**config.mk**
```make
export PLATFORM = asap7
export DESIGN_NAME = app_spi_status_slave_flat
export DESIGN_NICKNAME = d
export VERILOG_FILES = /design/src/rtl/hw_spi_pkg.sv /design/src/rtl/app_spi_status_slave_if.sv /design/src/rtl/spi_sync_edge.sv /design/src/rtl/app_spi_status_slave.sv /design/src/flat_wrapper.sv
export SDC_FILE = /design/constraint.sdc
export NUM_CORES = 1
export LEC_CHECK = 0
export ABC_AREA = 1
export BUFFER_PORTS_ARGS = -buffer_cell BUFx2_ASAP7_75t_R
export CORE_MARGIN = 0.75
export CORE_UTILIZATION = 25
export CORNER = BC
export DETAILED_ROUTE_END_ITERATION = 10
export GPL_ROUTABILITY_DRIVEN = 1
export PLACE_DENSITY = 0.48
export SYNTH_ARGS = -nofsm -noshare
export SYNTH_HDL_FRONTEND = slang
export SYNTH_SLANG_ARGS = --single-unit
```
**constraint.sdc**
```tcl
# times in ps, capacitances in fF
create_clock -name CLK_100M -period 519 [get_ports CLK_100M]
set_clock_uncertainty 15 [all_clocks]
set_input_delay 103.8 -clock CLK_100M [delete_from_list [all_inputs] [get_ports CLK_100M]]
set_output_delay 103.8 -clock CLK_100M [all_outputs]
set_load 1 [all_outputs]
```
**src/rtl/hw_spi_pkg.sv**
```systemverilog
// Shared constants, frame geometry and FSM state type for the APP FPGA SPI status slave.
package hw_spi_pkg;

  localparam logic [6:0] ADDR_STATUS0 = 7'h00;
  localparam logic [6:0] ADDR_STATUS1 = 7'h01;
  localparam logic [6:0] ADDR_STATUS2 = 7'h02;
  localparam logic [6:0] ADDR_STATUS3 = 7'h03;
  localparam logic [6:0] ADDR_STATUS4 = 7'h04;
  localparam logic [6:0] ADDR_STATUS5 = 7'h05;
  localparam logic [6:0] ADDR_STATUS6 = 7'h06;
  localparam logic [6:0] ADDR_STATUS7 = 7'h07;
  localparam logic [6:0] ADDR_CTRL    = 7'h08;
  localparam logic [6:0] ADDR_ID      = 7'h7F;

  localparam int unsigned FRAME_BITS = 16;
  localparam int unsigned CMD_BITS   = 8;
  localparam int unsigned RW_BIT     = 7;

  typedef enum logic [2:0] {
    WAIT_CS,
    IDLE,
    CMD,
    DATA,
    DONE
  } spi_state_e;

endpackage

```
**src/rtl/app_spi_status_slave_if.sv**
```systemverilog
// SPI0 link between the APP FPGA (master) and this board (slave).
interface app_spi_status_slave_if;

  logic spi_sclk;
  logic spi_cs_n;
  logic spi_mosi;
  logic spi_miso;

  modport master (
    output spi_sclk,
    output spi_cs_n,
    output spi_mosi,
    input  spi_miso
  );

  modport slave (
    input  spi_sclk,
    input  spi_cs_n,
    input  spi_mosi,
    output spi_miso
  );

endinterface

```
**src/rtl/spi_sync_edge.sv**
```systemverilog
// Multi-flop synchronizer for an asynchronous SPI pin with rise/fall pulses
// taken from the last stage against one further registered copy.
module spi_sync_edge #(
  parameter int unsigned STAGES = 2
) (
  input  logic clk,
  input  logic rst_n,
  input  logic din,
  output logic level,
  output logic rise,
  output logic fall
);

  logic [STAGES-1:0] sync_q;
  logic              dly_q;

  always_ff @(posedge clk or negedge rst_n) begin
    if (!rst_n) begin
      sync_q <= '0;
      dly_q  <= 1'b0;
    end else begin
      sync_q <= {sync_q[STAGES-2:0], din};
      dly_q  <= sync_q[STAGES-1];
    end
  end

  assign level = sync_q[STAGES-1];
  assign rise  = level & ~dly_q;
  assign fall  = ~level & dly_q;

endmodule

```
**src/rtl/app_spi_status_slave.sv**
```systemverilog
// SPI mode-0 slave, oversampled in CLK_100M: 16-bit frames read 8-bit pages of the
// board status vector, the ID byte, or write the loop-control register.
module app_spi_status_slave
  import hw_spi_pkg::*;
#(
  parameter int unsigned SYNC_STAGES = 2,
  parameter logic [7:0]  ID_VALUE    = 8'hA5,
  parameter logic [7:0]  CTRL_RESET  = 8'h00
) (
  input  logic                   CLK_100M,
  input  logic                   RST_N,
  app_spi_status_slave_if.slave  spi,
  input  logic [63:0]            status_in,
  output logic [7:0]             ctrl_out,
  output logic                   wr_strobe,
  output logic                   rd_strobe,
  output logic                   frame_err
);

  logic unused_sclk_level;
  logic sclk_rise, sclk_fall;
  logic cs_s, cs_rise, cs_fall;
  logic mosi_s;
  logic [SYNC_STAGES-1:0] mosi_sync_q;

  spi_sync_edge #(
    .STAGES (SYNC_STAGES)
  ) u_sclk_sync (
    .clk   (CLK_100M),
    .rst_n (RST_N),
    .din   (spi.spi_sclk),
    .level (unused_sclk_level),
    .rise  (sclk_rise),
    .fall  (sclk_fall)
  );

  spi_sync_edge #(
    .STAGES (SYNC_STAGES)
  ) u_cs_sync (
    .clk   (CLK_100M),
    .rst_n (RST_N),
    .din   (spi.spi_cs_n),
    .level (cs_s),
    .rise  (cs_rise),
    .fall  (cs_fall)
  );

  // Same depth as sclk so the bit seen at a synced rise is the one the master set up.
  always_ff @(posedge CLK_100M or negedge RST_N) begin
    if (!RST_N) begin
      mosi_sync_q <= '0;
    end else begin
      mosi_sync_q <= {mosi_sync_q[SYNC_STAGES-2:0], spi.spi_mosi};
    end
  end
  assign mosi_s = mosi_sync_q[SYNC_STAGES-1];

  spi_state_e  state_q, state_d;
  logic [4:0]  bit_cnt_q, bit_cnt_d;
  logic [7:0]  rx_q, rx_d;
  logic [7:0]  tx_q, tx_d;
  logic        rw_q, rw_d;
  logic [6:0]  addr_q, addr_d;
  logic        overrun_q, overrun_d;
  logic        miso_q, miso_d;
  logic [7:0]  ctrl_q, ctrl_d;
  logic        wr_q, wr_d;
  logic        rd_q, rd_d;
  logic        err_q, err_d;

  logic [7:0]  shift_byte;
  logic        last_cmd_bit;
  logic        last_frame_bit;
  logic [7:0]  rd_byte;

  assign shift_byte     = {rx_q[6:0], mosi_s};
  assign last_cmd_bit   = (bit_cnt_q == 5'(CMD_BITS - 1));
  assign last_frame_bit = (bit_cnt_q == 5'(FRAME_BITS - 1));

  // Read mux addressed by the command byte as it completes, so the snapshot is one cycle.
  always_comb begin
    rd_byte = 8'h00;
    case (shift_byte[6:0])
      ADDR_STATUS0: rd_byte = status_in[7:0];
      ADDR_STATUS1: rd_byte = status_in[15:8];
      ADDR_STATUS2: rd_byte = status_in[23:16];
      ADDR_STATUS3: rd_byte = status_in[31:24];
      ADDR_STATUS4: rd_byte = status_in[39:32];
      ADDR_STATUS5: rd_byte = status_in[47:40];
      ADDR_STATUS6: rd_byte = status_in[55:48];
      ADDR_STATUS7: rd_byte = status_in[63:56];
      ADDR_CTRL:    rd_byte = ctrl_q;
      ADDR_ID:      rd_byte = ID_VALUE;
      default:      rd_byte = 8'h00;
    endcase
  end

  always_ff @(posedge CLK_100M or negedge RST_N) begin
    if (!RST_N) begin
      state_q <= WAIT_CS;
    end else begin
      state_q <= state_d;
    end
  end

  always_comb begin
    state_d = state_q;
    unique case (state_q)
      WAIT_CS: if (cs_s) state_d = IDLE;
      IDLE:    if (cs_fall) state_d = CMD;
      CMD: begin
        if (cs_rise) begin
          state_d = IDLE;
        end else if (sclk_rise && last_cmd_bit) begin
          state_d = DATA;
        end
      end
      DATA: begin
        // A completing rise wins over a coincident cs_n rise.
        if (sclk_rise && last_frame_bit) begin
          state_d = cs_rise ? IDLE : DONE;
        end else if (cs_rise) begin
          state_d = IDLE;
        end
      end
      DONE:    if (cs_rise) state_d = IDLE;
      default: state_d = WAIT_CS;
    endcase
  end

  always_comb begin
    bit_cnt_d = bit_cnt_q;
    rx_d      = rx_q;
    tx_d      = tx_q;
    rw_d      = rw_q;
    addr_d    = addr_q;
    overrun_d = overrun_q;
    miso_d    = miso_q;
    ctrl_d    = ctrl_q;
    wr_d      = 1'b0;
    rd_d      = 1'b0;
    err_d     = 1'b0;
    unique case (state_q)
      WAIT_CS: miso_d = 1'b0;
      IDLE: begin
        miso_d = 1'b0;
        if (cs_fall) begin
          bit_cnt_d = '0;
          rx_d      = '0;
          tx_d      = '0;
          overrun_d = 1'b0;
        end
      end
      CMD: begin
        if (cs_rise) begin
          err_d  = 1'b1;
          miso_d = 1'b0;
        end else if (sclk_rise) begin
          rx_d      = shift_byte;
          bit_cnt_d = bit_cnt_q + 5'd1;
          if (last_cmd_bit) begin
            rw_d   = shift_byte[RW_BIT];
            addr_d = shift_byte[6:0];
            tx_d   = shift_byte[RW_BIT] ? rd_byte : 8'h00;
            rd_d   = shift_byte[RW_BIT];
          end
        end
      end
      DATA: begin
        if (sclk_rise && last_frame_bit) begin
          rx_d      = shift_byte;
          bit_cnt_d = bit_cnt_q + 5'd1;
          miso_d    = 1'b0;
          if (!rw_q && (addr_q == ADDR_CTRL)) begin
            ctrl_d = shift_byte;
            wr_d   = 1'b1;
          end
        end else if (cs_rise) begin
          err_d  = 1'b1;
          miso_d = 1'b0;
        end else if (sclk_rise) begin
          rx_d      = shift_byte;
          bit_cnt_d = bit_cnt_q + 5'd1;
        end else if (sclk_fall) begin
          miso_d = tx_q[7];
          tx_d   = {tx_q[6:0], 1'b0};
        end
      end
      DONE: begin
        miso_d = 1'b0;
        if (cs_rise) begin
          err_d     = overrun_q | sclk_rise;
          overrun_d = 1'b0;
        end else if (sclk_rise) begin
          overrun_d = 1'b1;
        end
      end
      default: miso_d = 1'b0;
    endcase
  end

  always_ff @(posedge CLK_100M or negedge RST_N) begin
    if (!RST_N) begin
      bit_cnt_q <= '0;
      rx_q      <= '0;
      tx_q      <= '0;
      rw_q      <= 1'b0;
      addr_q    <= '0;
      overrun_q <= 1'b0;
      miso_q    <= 1'b0;
      ctrl_q    <= CTRL_RESET;
      wr_q      <= 1'b0;
      rd_q      <= 1'b0;
      err_q     <= 1'b0;
    end else begin
      bit_cnt_q <= bit_cnt_d;
      rx_q      <= rx_d;
      tx_q      <= tx_d;
      rw_q      <= rw_d;
      addr_q    <= addr_d;
      overrun_q <= overrun_d;
      miso_q    <= miso_d;
      ctrl_q    <= ctrl_d;
      wr_q      <= wr_d;
      rd_q      <= rd_d;
      err_q     <= err_d;
    end
  end

  assign spi.spi_miso = miso_q;
  assign ctrl_out     = ctrl_q;
  assign wr_strobe    = wr_q;
  assign rd_strobe    = rd_q;
  assign frame_err    = err_q;

endmodule

```
**src/flat_wrapper.sv**
```systemverilog
// flat-port wrapper written by rule: the top's interface ports become plain ports
module app_spi_status_slave_flat import hw_spi_pkg::*;
#(
  parameter int unsigned SYNC_STAGES = 2,
  parameter logic [7:0]  ID_VALUE    = 8'hA5,
  parameter logic [7:0]  CTRL_RESET  = 8'h00
)
  (CLK_100M, RST_N, status_in, ctrl_out, wr_strobe, rd_strobe, frame_err, spi_spi_sclk, spi_spi_cs_n, spi_spi_mosi, spi_spi_miso);
  app_spi_status_slave_if spi_i ();
  input  logic CLK_100M;
  input  logic RST_N;
  input  logic [63:0] status_in;
  output logic [7:0] ctrl_out;
  output logic wr_strobe;
  output logic rd_strobe;
  output logic frame_err;
  input wire logic [$bits(spi_i.spi_sclk)-1:0] spi_spi_sclk;
  input wire logic [$bits(spi_i.spi_cs_n)-1:0] spi_spi_cs_n;
  input wire logic [$bits(spi_i.spi_mosi)-1:0] spi_spi_mosi;
  output wire logic [$bits(spi_i.spi_miso)-1:0] spi_spi_miso;
  assign spi_i.spi_sclk = spi_spi_sclk;
  assign spi_i.spi_cs_n = spi_spi_cs_n;
  assign spi_i.spi_mosi = spi_spi_mosi;
  assign spi_spi_miso = spi_i.spi_miso;
  app_spi_status_slave #(.SYNC_STAGES(SYNC_STAGES), .ID_VALUE(ID_VALUE), .CTRL_RESET(CTRL_RESET)) u_core (.CLK_100M(CLK_100M), .RST_N(RST_N), .spi(spi_i), .status_in(status_in), .ctrl_out(ctrl_out), .wr_strobe(wr_strobe), .rd_strobe(rd_strobe), .frame_err(frame_err));
endmodule
```
==> results.cfg, run 1 <==
[hold_path]
hold_path.class = reg2reg
hp-start = u_core.u_cs_sync.sync_q[0]
holdPathStages = 1
min_to = u_core.u_cs_sync.sync_q[1]

[timing]
setup_viol = 0
fin_crit_ps = 324
fmax_ghz = 3.09
worstMarginPinSlew_ps = 247
rsz0062_at_grt = no
finalHoldViolations = 0
max-slew-margin-rel = 0.229
slew_violations = 0
setup-tns-final_ps = 0
period_share = 0.624

[synthesis]
yosysTopAreaCell = DFFASRHQNx1
synth-seq-cells = 52
synth_flop_cell = DFFASRHQNx1
syn_inst = 475
ys_top_cells_by_count = INVx1, NAND2x1, NOR2x1, DFFASRHQNx1, OAI21x1
synth.area.top_cells = DFFASRHQNx1, NAND3x1, NAND2x1
yosysTopAreaCellShare = 0.320
ys_types = 30
ys_seq_area_frac = 0.320
yosysWarnings = 1
async_flop_share = 1.00
syn_area_um2 = 61.6
yosysMostFrequentCell = INVx1
syn_avg_cell_area_um2 = 0.130

[drt]
postRouteAntennaNets = 0
vias_per_cell = 6.11
vias = 4346
top_layer = M5
wl_per_cell_um = 1.88
totalWireLength_mm = 1.34
wl_m4_um = 75
m2_length_um = 554
drtIter0Drc = 134
dr.pass1.iters = 2
wl_m3_um = 655
drc_errors = 0

[critical_path]
cpMaxStageDelayCell = NOR2x1
path_cells = NAND3x1, BUFx3, NOR2x1, NAND2x1, INVx1, AOI21x1, NAND2x1, OAI21x1, NAND2x2
worst_path_most_repeated_cell = NAND2x1
worstPathRequired_ps = 546
worstSetupPathType = reg2reg
startpoint_type = flip-flop
endpoint_kind = flip-flop
worstPathArrival_ps = 351
r2r-end = u_core.tx_q[7]
r2r_setup_slack_ps = 195
rr_startpoint = u_core.rx_q[4]
worstRegToRegCells = 9
cp_slowest_stage_delay_ps = 67
path_buf_inv = 2
critPathMaxFanout = 24
critPathTopFamily = simple AND/OR/NAND/NOR gates

[die]
start_util = 0.256
io_pins = 81
die_w_um = 17.2
dieArea_um2 = 296
core.rowCount = 57
core_area_um2 = 241
chipHeight_um = 17.2

[pwr]
p_leak_nw = 35.0
finalPower_mw = 0.526
power_density_mw_per_mm2 = 7260
ir_drop_mv = 2.44

[clock_network]
clkLatencyLatePin_ps = 45
clk_pin_slew_worst_paths_ps = 23
cts_setup_buffers = 0
cts_max_level = 2
cts.sinks = 52
hold_buffers = 0
cts_tree = done
cts_inserted_buffers = 5
clk_path_buf_depth = 2
cts-resized-gates = 0
clock-root-buffer = BUFx4

[grt]
grt_pass1_vias = 4301
overflow = 0
grt_pass1_wl_mm = 2.13
grt_max_degree = 53
grt_usage = 0.0557

[finish]
antenna_cells = 0
fillers = 1142
multi_input_area_um2 = 36.5
drive_gt1_frac = 0.196
nets = 665
areaGrowthSynthToFinish_pct = 17.6
seq_area_um2 = 19.7
fin_util = 0.300

[placed_design]
gp_congestion = 0.540
io_buffers = 80
post-dp-hpwl_mm = 1.10

[job]
max_cap_violations = 0

[status]
status = finished clean
-- sequential cells by signal (all words and copies together), names as in the netlist --
signal / flops
u_core.rw_q: 1
u_core.overrun_q: 1
u_core.mosi_sync_q: 2
u_core.addr_q: 7
u_core.ctrl_out: 8
u_core.u_cs_sync.sync_q: 2
u_core.frame_err: 1
u_core.tx_q: 8
u_core.spi.spi_miso: 1
u_core.u_sclk_sync.dly_q: 1
u_core.bit_cnt_q: 5
u_core.u_cs_sync.dly_q: 1
u_core.wr_strobe: 1
u_core.u_sclk_sync.sync_q: 2
u_core.state_q: 3
u_core.rx_q: 7
u_core.rd_strobe: 1
-- area by class of cell --
| type | instances | share of cell area |
|---|---|---|
| multi-input cells | 319 | 0.504 |
| flip-flops and latches | 52 | 0.272 |
| repair buffers | 81 | 0.0817 |
| inverters | 85 | 0.0525 |
| well taps | 114 | 0.0459 |
| tie cells | 52 | 0.0314 |
| clock buffers | 7 | 0.0113 |
| clock inverters | 1 | 0.00101 |
-- worst max-delay path by stage --
stage / start / to / slack (ps) / cells after the start
final: u_core.rx_q[4] / u_core.tx_q[7] / 195 / 9
after global placement: u_core.rx_q[4] / u_core.tx_q[7] / 205 / 9
after detailed placement: u_core.rx_q[4] / u_core.tx_q[7] / 200 / 9
after CTS: u_core.rx_q[4] / u_core.tx_q[7] / 197 / 9
after floorplan: u_core.state_q[2] / u_core.tx_q[6] / 264 / 10
after global routing: u_core.rx_q[4] / u_core.tx_q[7] / 182 / 9
-- report_power, final --
group | leakage [nW] | internal (mW) | switching, mW
combinational | 28.8 | 0.0933 | 0.186
sequential | 5.46 | 0.129 | 0.0272
clock | 0.701 | 0.0398 | 0.0502
total | 35.0 | 0.262 | 0.264
-- through the flow --
stage | hold slack (ps) | instance area, um^2 | std cells | worst slack, ps
3_3_place_gp | 16.2 | 71.5 | 703 | 205
2_1_floorplan | 15.8 | 63.8 | 526 | 264
3_5_place_dp | 16.3 | 71.5 | 703 | 200
4_1_cts | 16.3 | 72.4 | 711 | 197
6_report | 16.2 | 72.4 | 711 | 195
5_1_grt | 17.5 | 72.4 | 711 | 182
-- worst register-to-register path, delay by kind of cell, from the launching register on --
kind | cells | stage delay (ps)
compound gates | 2 | 27
buf+inv | 2 | 63
flops | 1 | 63
simple gates | 5 | 153
-- kinds of logic (layout without fill, tap and decap cells) --
logic type / count (synthesis) / count (layout) / share of synthesized area
flip-flops: 52 / 52 / 0.320
other: 1 / 52 / 0.000710
AND/OR/NAND/NOR: 230 / 230 / 0.425
buffers and inverters: 103 / 174 / 0.0866
XOR/XNOR: 1 / 1 / 0.00260
AO/OA/AOI/OAI: 88 / 88 / 0.165
-- layer usage --
metal  vias up  global-route usage
M2        2394               0.131
M4          67              0.0121
M3         182               0.113
M6           0                   0
M7           -                   0
M1        1703                   -
M5           0              0.0154
-- cells in the final DEF, fill, tap and decap left out, types with 2 or more instances in the layout --
cell         instances
AND2x2               3
AND3x1               9
AND4x1               2
AO21x1               8
AOI21x1             15
BUFx2               81
BUFx4                5
DFFASRHQNx1         52
INVx1               82
INVx3                2
NAND2x1             67
NAND2x2              5
NAND3x1             45
NOR2x1              60
NOR2x2               5
NOR3x1              26
OA21x2               9
OAI21x1             49
OAI22x1              5
OR4x1                6
TIEHIx1             52
Power figures use the tool's default switching activity.
==> inputs of run 2 (changes only) <==
- clock period: 519 -> 320 ps (I/O delays scaled with it)
==> results.cfg, run 2 (synthesis gave the netlist of run 1 again) <==
[critical_path]
startpoint_type = flip-flop
worstSetupPathType = reg2reg
path_buf_inv = 2
critPathTopFamily = simple AND/OR/NAND/NOR gates
worstPathArrival_ps = 292
r2r_setup_slack_ps = 46
r2r-end = u_core.tx_q[6]
cp_slowest_stage_delay_ps = 64
worstPathRequired_ps = 338
cpMaxStageDelayCell = DFFASRHQNx1
rr_startpoint = u_core.state_q[2]
critPathMaxFanout = 10
worstRegToRegCells = 10
path_cells = INVx4, NOR2x2, NAND2x2, NOR2x2, NOR2x2, OAI21x1, BUFx3, NAND2x2, OAI21x1, NAND2x2
endpoint_kind = flip-flop

[die]
dieArea_um2 = 296
core.rowCount = 57
die_w_um = 17.2
start_util = 0.256
io_pins = 81
chipHeight_um = 17.2
core_area_um2 = 241

[finish]
fillers = 1178
layout_common_cells = BUFx2, INVx1, NAND2x1
final_common_cell = BUFx2
fin_area_um2 = 73.2
areaGrowthSynthToFinish_pct = 18.9
antenna_cells = 0
nets = 676
seq_area_um2 = 19.7
multi_input_area_um2 = 36.5
drive_gt1_frac = 0.211

[drt]
vias_per_cell = 5.95
postRouteAntennaNets = 0
drc_errors = 0
vias = 4298
wl_per_cell_um = 1.81
dr.pass1.iters = 4
totalWireLength_mm = 1.31
drtIter0Drc = 94

[hold_path]
hold_path.class = in2reg
hp-start = spi_spi_mosi
holdPathStages = 2
min_to = u_core.mosi_sync_q[0]

[timing]
fmax_ghz = 3.65
period_share = 0.857
fin_crit_ps = 274
setup-tns-final_ps = 0
setup_viol = 0
slew_violations = 0
worstMarginPinSlew_ps = 198
max-slew-margin-rel = 0.381
finalHoldViolations = 0
rsz0062_at_grt = no

[clock_network]
cts.sinks = 52
clock-root-buffer = BUFx4
cts_inserted_buffers = 5
clkLatencyLatePin_ps = 46
clk_pin_slew_worst_paths_ps = 22
cts_tree = done
cts_max_level = 2
cts-resized-gates = 0
clk_path_buf_depth = 2

[job]
max_cap_violations = 0

[placed_design]
gp_congestion = 0.549
io_buffers = 80
post-dp-hpwl_mm = 1.09
placed_cell_area_um2 = 72.2

[grt]
grt_usage = 0.0552
grt_pass1_vias = 4398
overflow = 0
grt_pass1_wl_mm = 2.12
grt_max_degree = 53

[status]
status = finished clean

[pwr]
power_density_mw_per_mm2 = 11600
p_leak_nw = 35.9
ir_drop_mv = 3.90
run 2: cell count changes in the layout (fill, tap and decap cells not counted):
cell,change
INVx3,-1
BUFx2,+3
INVx4,+1
INVx5,+1
BUFx3,+8
BUFx12,-1
run 2: routing by layer:
metal	global-route usage	up-vias	wire (um)
M7	0	-	0
M6	0	0	0
M5	0.0162	0	51
M4	0.0126	70	64
M3	0.113	164	653
M2	0.127	2339	539
M1	-	1725	-
run 2: power by group:
group / internal, mW / total (mW) / switching [mW] / leakage (nW)
logic: 0.163 / 0.470 / 0.307 / 29.9
clock network: 0.0466 / 0.131 / 0.0845 / 0.571
registers: 0.208 / 0.250 / 0.0417 / 5.46
total: 0.418 / 0.851 / 0.433 / 35.9
run 2: worst max path at each step:
| stage | startpoint | endpoint | slack, ps | cells past startpoint |
|---|---|---|---|---|
| floorplan | u_core.state_q[2] | u_core.tx_q[6] | 65 | 10 |
| global placement | u_core.state_q[2] | u_core.tx_q[6] | 52 | 10 |
| detailed placement | u_core.state_q[2] | u_core.tx_q[6] | 49 | 10 |
| CTS | u_core.state_q[2] | u_core.tx_q[6] | 46 | 10 |
| global route | u_core.state_q[2] | u_core.tx_q[6] | 39 | 9 |
| finish | u_core.state_q[2] | u_core.tx_q[6] | 46 | 10 |
run 2: per-stage QoR:
step                setup WS, ps  hold WS (ps)  total power, mW   util  std cells
floorplan                   65.1          15.8            0.662      -        526
global placement            52.1          16.4            0.727  0.300        711
detailed placement          49.1          16.3            0.728  0.300        711
CTS                         46.0         0.115            0.859  0.304        721
global route                38.9          9.76            0.890  0.304        722
finish                      45.8          12.1            0.851  0.304        722
run 2: area by class of cell:
class,instances,area share
clock buffers,6,0.00796
well taps,114,0.0454
multi-input cells,319,0.498
flip-flops and latches,52,0.269
tie cells,52,0.0311
inverters,85,0.0520
clock inverters,2,0.00259
repair buffers,92,0.0934
run 2: worst register-to-register path, stage delays in order (launching register included):
cell and delay (ps):
DFFASRHQNx1 64, INVx4 17, NOR2x2 21, NAND2x2 18, NOR2x2 12, NOR2x2 14
OAI21x1 38, BUFx3 33, NAND2x2 10, OAI21x1 12, NAND2x2 10
run 2: repair_timing:
item | in CTS | in global routing
hold endpoints to repair | 2 | 1
hold buffers | 2 | 1
setup buffers | 0 | 0
==> inputs of run 3 (changes only) <==
- GPL_TIMING_DRIVEN: unset -> 0
==> results.cfg, run 3 (synthesis gave the netlist of run 1 again) <==
[status]
status = finished clean

[finish]
multi_input_area_um2 = 36.5
nets = 685
fillers = 1180
layout_common_cells = BUFx2, INVx1, NAND2x1
areaGrowthSynthToFinish_pct = 20.6
drive_gt1_frac = 0.222
seq_area_um2 = 19.7
antenna_cells = 0
fin_cells = 731
fin_util = 0.308
final_common_cell = BUFx2
fin_area_um2 = 74.3

[placed_design]
gp_congestion = 0.549
placed_cell_area_um2 = 73.0
io_buffers = 80
post-dp-hpwl_mm = 1.10
dp_cells = 720

[drt]
drc_errors = 0
vias = 4405
totalWireLength_mm = 1.33
dr.pass1.iters = 2
postRouteAntennaNets = 0
drtIter0Drc = 60
wl_per_cell_um = 1.82
vias_per_cell = 6.03

[critical_path]
critPathMaxFanout = 10
worstPathRequired_ps = 337
worstSetupPathType = reg2reg
endpoint_kind = flip-flop
worstPathArrival_ps = 299
worstRegToRegCells = 10
startpoint_type = flip-flop

[clock_network]
cts_setup_buffers = 0
hold_buffers = 3
cts.sinks = 52
clk_path_buf_depth = 2
cts_inserted_buffers = 5
clock-root-buffer = BUFx4
clkLatencyLatePin_ps = 46
cts_max_level = 2
cts_tree = done
cts-resized-gates = 0
clk_pin_slew_worst_paths_ps = 23

[grt]
grt_max_degree = 53
grt_usage = 0.0561
overflow = 0
grt_pass1_wl_mm = 2.15
grt_pass1_vias = 4408

[timing]
fmax_ghz = 3.55
rsz0062_at_grt = no
worstMarginPinSlew_ps = 190
setup_viol = 0
setup-tns-final_ps = 0
finalHoldViolations = 0
fin_crit_ps = 282
max-slew-margin-rel = 0.407
slew_violations = 0
period_share = 0.881

[die]
dieArea_um2 = 296
start_util = 0.256
core_area_um2 = 241
die_w_um = 17.2
io_pins = 81
core.rowCount = 57
chipHeight_um = 17.2

[pwr]
p_leak_nw = 37.1
ir_drop_mv = 4.77
finalPower_mw = 0.895
power_density_mw_per_mm2 = 12100

[hold_path]
hold_path.class = in2reg
holdPathStages = 2

[job]
max_cap_violations = 0
-- run 3: cell types whose count changed in the layout (fill, tap and decap cells not counted), sizes merged --
cell,delta
BUF,+10
INV,-1
-- run 3: stage by stage --
stage	setup slack [ps]	hold slack, ps
finish	37.9	12.1
global route	29.0	10.9
CTS	39.2	11.5
detailed placement	43.1	16.2
global placement	43.4	16.1
floorplan	65.1	15.8
-- run 3: power breakdown --
group,switching [mW],internal [mW],total (mW),leakage (nW)
Combinational,0.328,0.169,0.497,30.7
Sequential,0.0226,0.208,0.231,5.46
Clock,0.0846,0.0826,0.167,0.919
Total,0.435,0.460,0.895,37.1
-- run 3: worst paths after layout --
check	start	end	slack, ps
setup reg to reg	u_core.state_q[2]	u_core.tx_q[7]	38
hold reg to reg	u_core.mosi_sync_q[0]	u_core.mosi_sync_q[1]	16
setup / recovery	u_core.state_q[2]	u_core.tx_q[7]	38
hold / removal	spi_spi_cs_n	u_core.u_cs_sync.sync_q[0]	12
max in group asynchronous	RST_N	u_core.bit_cnt_q[0]	217
min in group asynchronous	RST_N	u_core.u_sclk_sync.sync_q[0]	29
-- run 3: layer usage --
metal	routed length, um	vias up	track usage
M1	-	1743	-
M2	555	2424	0.130
M3	665	172	0.115
M4	61	66	0.0139
M5	46	0	0.0142
M6	0	0	0
M7	0	-	0
-- run 3: worst max-delay path, cell delays in order (launching register included) --
cell	delay, ps
DFFASRHQNx1	65
INVx4	17
NOR2x2	21
NAND2x2	31
NOR2x2	16
NOR2x2	15
OAI21x1	24
BUFx6f	25
NAND2x2	10
OAI21x1	12
NAND2x2	10
-- run 3: layout make-up --
type,count,area share
flip-flops and latches,52,0.265
multi-input cells,319,0.491
clock buffers,7,0.0132
well taps,114,0.0448
tie cells,52,0.0306
inverters,85,0.0512
clock inverters,1,0.00137
repair buffers,83,0.0815
plain buffers,18,0.0206
